$ cat src/rtl/sar_search.sv
// sar_search: MSB-first successive-approximation controller driving a comparator.
// Optional early exit on cmp_eq when SAR_EARLY_EXIT_EN is defined.
module sar_search #(
  parameter int N = 8,
  localparam int CW = $clog2(N + 1)
) (
  input  logic          clk,
  input  logic          rst_n,
  input  logic          start,
  input  logic          cmp_eq,
  input  logic          cmp_lt,
  output logic [N-1:0]  guess,
  output logic          busy,
  output logic          done,
  output logic [N-1:0]  result,
  output logic [CW-1:0] probe_cnt
);

  localparam int KW = $clog2(N);

  typedef enum logic {
    IDLE,
    PROBE
  } state_t;

  state_t        state, state_n;
  logic [KW-1:0] k, k_n;
  logic [N-1:0]  guess_n, result_n;
  logic [CW-1:0] cnt_n;
  logic          done_n;
  logic [N-1:0]  bit_k, bit_next, decided;
  logic          hit;

`ifdef SAR_EARLY_EXIT_EN
  assign hit = cmp_eq;
`else
  logic unused_eq;
  assign unused_eq = cmp_eq;
  assign hit = 1'b0;
`endif

  assign bit_k    = N'(1) << k;
  assign bit_next = bit_k >> 1;
  assign decided  = cmp_lt ? (guess & ~bit_k) : guess;
  assign busy     = (state == PROBE);

  always_ff @(posedge clk or negedge rst_n) begin
    if (!rst_n) begin
      state     <= IDLE;
      guess     <= '0;
      k         <= '0;
      done      <= 1'b0;
      result    <= '0;
      probe_cnt <= '0;
    end else begin
      state     <= state_n;
      guess     <= guess_n;
      k         <= k_n;
      done      <= done_n;
      result    <= result_n;
      probe_cnt <= cnt_n;
    end
  end

  always_comb begin
    state_n  = state;
    guess_n  = guess;
    k_n      = k;
    cnt_n    = probe_cnt;
    result_n = result;
    done_n   = 1'b0;
    unique case (state)
      IDLE: begin
        if (start) begin
          guess_n = {1'b1, {(N-1){1'b0}}};
          k_n     = KW'(N - 1);
          cnt_n   = '0;
          state_n = PROBE;
        end
      end
      PROBE: begin
        cnt_n = probe_cnt + 1'b1;
        // a hit means guess already equals the target
        if (hit) begin
          result_n = guess;
          guess_n  = '0;
          done_n   = 1'b1;
          state_n  = IDLE;
        end else if (k != '0) begin
          guess_n = decided | bit_next;
          k_n     = k - 1'b1;
        end else begin
          result_n = decided;
          guess_n  = '0;
          done_n   = 1'b1;
          state_n  = IDLE;
        end
      end
      default: state_n = IDLE;
    endcase
  end

endmodule

$ cat config.mk
export PLATFORM = asap7
export DESIGN_NAME = sar_search
export DESIGN_NICKNAME = d
export VERILOG_FILES = /design/src/rtl/sar_search.sv
export SDC_FILE = /design/constraint.sdc
export NUM_CORES = 1
export LEC_CHECK = 0
export BUFFER_PORTS_ARGS = -buffer_cell BUFx2_ASAP7_75t_R
export CORE_MARGIN = 1.2
export CORE_UTILIZATION = 50
export CORNER = BC
export CTS_CLUSTER_DIAMETER = 30
export CTS_CLUSTER_SIZE = 28
export DETAILED_ROUTE_END_ITERATION = 12
export PLACE_DENSITY = 0.75
export SLEW_MARGIN = 20
export SYNTH_ARGS = -nofsm -noshare
export SYNTH_HDL_FRONTEND = slang
export SYNTH_SLANG_ARGS = --single-unit
$ cat constraint.sdc
# times in ps, capacitances in fF
create_clock -name clk -period 165 [get_ports clk]
set_clock_uncertainty 10 [all_clocks]
set_input_delay 0 -clock clk [delete_from_list [all_inputs] [get_ports clk]]
set_output_delay 0 -clock clk [all_outputs]
set_load 0.5 [all_outputs]
==> flow_metrics.tcl <==
set metrics [dict create \
    status "finished, final reports clean" \
    grt_max_degree 26 \
    crit_path_max_fanout 12 \
    drive_above_1_share_pct 39.0 \
    core_area_um2 36.6 \
    yosysSeqAreaShare_pct 49.1 \
    gp_congestion 0.489 \
    p_leak_nw 11.3 \
    cp-end-kind "flop" \
    cts_sinks 25 \
    intPower_uw 872 \
    htreeDepth 1 \
    syn_inst 136 \
    hold_class "in2async" \
    diodes 0 \
    dpl.hpwl_um 275 \
    slowest_stage "DFFASRHQNx1" \
    grt_pass1_vias 1345 \
    p_sw_share_pct 38.7 \
    worstSetupPathType "reg2reg" \
    vdd_ir_drop_max_mv 14.3 \
    io_pins 27 \
    ys.flop_type "DFFASRHQNx1" \
    most-common-layout-cells "BUFx2, INVx1, DFFASRHQNx1, TIEHIx1, OA21x2" \
    placed_area_um2 23.8 \
    crit_path_start_kind "flop" \
    clock.fmax_mhz 6200 \
    powerDensity_nw_per_um2 56800 \
    maxCapViolations 0 \
    cts_made_buffers 3 \
    cts_root_buffer "BUFx2" \
    area_growth_pct 29.6 \
    async_flop_share_pct 100 \
    power_frac_comb_pct 59.5 \
    fp-row-count 22 \
    path_buf_inv 1 \
    start_util_pct 52.8 \
    die_area_um2 74.2 \
    port_buffers 25 \
    post-route-min-period_ps 161 \
    p_sw_uw 550 \
    ys_ff_latch 25 \
    synth.distinct_cells 27 \
    fin_util_pct 68.4 \
    hold_ws_ps 6.74 \
    finalSetupViolCount 0 \
    viasPerCell 5.82 \
    slew_headroom_pct 74.3 \
    max_stage_delay_ps 54 \
    clkPwrFrac_pct 6.9 \
    syn_area_um2 19.3 \
    finalCritPeriodShare_pct 97.7 \
    route.vias.total 1448 \
    slew_violations 0 \
    post_drt_wl_per_cell_um 1.48 \
    cts_max_path_buffers 2 \
    final_area_um2 25.0 \
    ant_nets 0 \
    fill_cells 208 \
    drcViolationCount 0 \
    critical-path-top-delay-family "simple AND/OR/NAND/NOR gates" \
    post_cts_resize_count 0 \
    postSynthAreaPerCell_um2 0.142 \
    crit_chain "BUFx3 -> OR2x2 -> OR3x1 -> AO21x1 -> AND2x2" \
    final.setup.tns_ps 0 \
    yosys_warnings 1 \
    drt_iter0_drc 29 \
    wirelength_um 368 \
    insertion_delay_ps 36 \
    arrival_ps 186 \
    rsz0062_at_grt "false" \
    pwr-share-seq_pct 33.5 \
    grt_pass1_wl_um 608 \
    required_ps 190 \
    final_common_cell "BUFx2" \
    cts_tree "done" \
    drt_first_pass_iters 4 \
    hold_viol 0 \
    num-nets-final 211 \
    die_h_um 8.61 \
    die_x_um 8.61 \
    grt_overflow 0 \
    clk_pin_slew_ps 30 \
    grtUsageTotal_pct 6.18 \
    worst_pin_slew_ps 82.2 \
]
tightest hold or removal path: stages:
cell and delay, ps:
BUFx2 10, BUFx2 11, BUFx2 11, BUFx2 11
BUFx2 38
cell families after synthesis:
family	synth area share [%]
compound gates	26.6
buf+inv	10.6
simple gates	13.4
flops	49.1
other cells	0.227
final timing paths:
kind / start / to / slack (ps) / cells past startpoint
min: rst_n / result[6]$_DFFE_PN0P_ / 7 / 5
max: k[0]$_DFFE_PN0P_ / guess[7]$_DFFE_PN0P_ / 4 / 5
min in group clk: cmp_lt / result[0]$_DFFE_PN0P_ / 8 / 6
max reg2reg: k[0]$_DFFE_PN0P_ / guess[7]$_DFFE_PN0P_ / 4 / 5
min reg2reg: result[0]$_DFFE_PN0P_ / result[0]$_DFFE_PN0P_ / 30 / 1
max in group asynchronous: rst_n / probe_cnt[1]$_DFFE_PN0P_ / 118 / 5
power groups by stage:
| stage | sequential, mW | combinational, mW | clock [mW] |
|---|---|---|---|
| global placement | 0.492 | 0.797 | 0 |
| CTS | 0.486 | 0.825 | 0.101 |
| finish | 0.477 | 0.846 | 0.0987 |
| detailed placement | 0.495 | 0.809 | 0 |
| floorplan | 0.489 | 0.618 | 0 |
| global route | 0.484 | 0.890 | 0.107 |
flip-flops by register name, indices dropped and copies added (netlist names):
| signal | cells |
|---|---|
| k | 3 |
| probe_cnt | 4 |
| busy | 1 |
| guess | 8 |
| done | 1 |
| result | 8 |
layout make-up:
class                   instances  area, um2  area share (%)
inverters                      29       1.34            5.36
clock buffers                   4      0.292            1.17
well taps                      44       1.28            5.13
multi-input cells              74       7.73            30.9
repair buffers                 48       3.81            15.2
tie cells                      25       1.09            4.37
flip-flops and latches         25       9.48            37.9
cells in the mapped netlist (2+ instances only):
master | count | share of area, %
DFFASRHQNx1 | 25 | 49
OA21x2 | 16 | 8.5
AO221x1 | 3 | 2.3
AND2x2 | 2 | 0.91
NOR2x1 | 2 | 0.91
INVx1 | 26 | 5.9
AO21x1 | 12 | 5.4
OAI22x1 | 6 | 4.5
OA22x2 | 2 | 1.5
OAI21x1 | 4 | 2.4
NAND2x1 | 7 | 3.2
OR2x2 | 2 | 0.91
OR3x1 | 5 | 2.3
AND3x1 | 5 | 2.3
AND5x1 | 2 | 1.2
BUFx2 | 5 | 1.9
INVx2 | 2 | 0.60
metal layers:
metal  vias up  part of all wire (%)  track usage [%]  wire length [um]
M6           0                     0                0                 0
M4          19                   6.5             1.47                24
M3          67                    53             13.2               194
M5           0                   3.8             2.21                14
M1         564                     -                -                 -
M2         798                    36             13.0               134
M7           -                     0                0                 0
timing repair:
item / 4_1_cts / 5_1_grt
setup endpoints to repair: 4 / 9
hold endpoints to repair: 39 / 0
setup buffers: 1 / 1
hold buffers: 10 / 0
per-stage QoR:
step           total power [mW]  cells  setup slack (ps)
2_1_floorplan              1.11    160              2.03
3_3_place_gp               1.29    233              6.03
3_5_place_dp               1.30    233              2.76
4_1_cts                    1.41    248             0.307
5_1_grt                    1.48    249              1.15
6_report                   1.42    249              3.72
(Power assumes the default switching activity.)
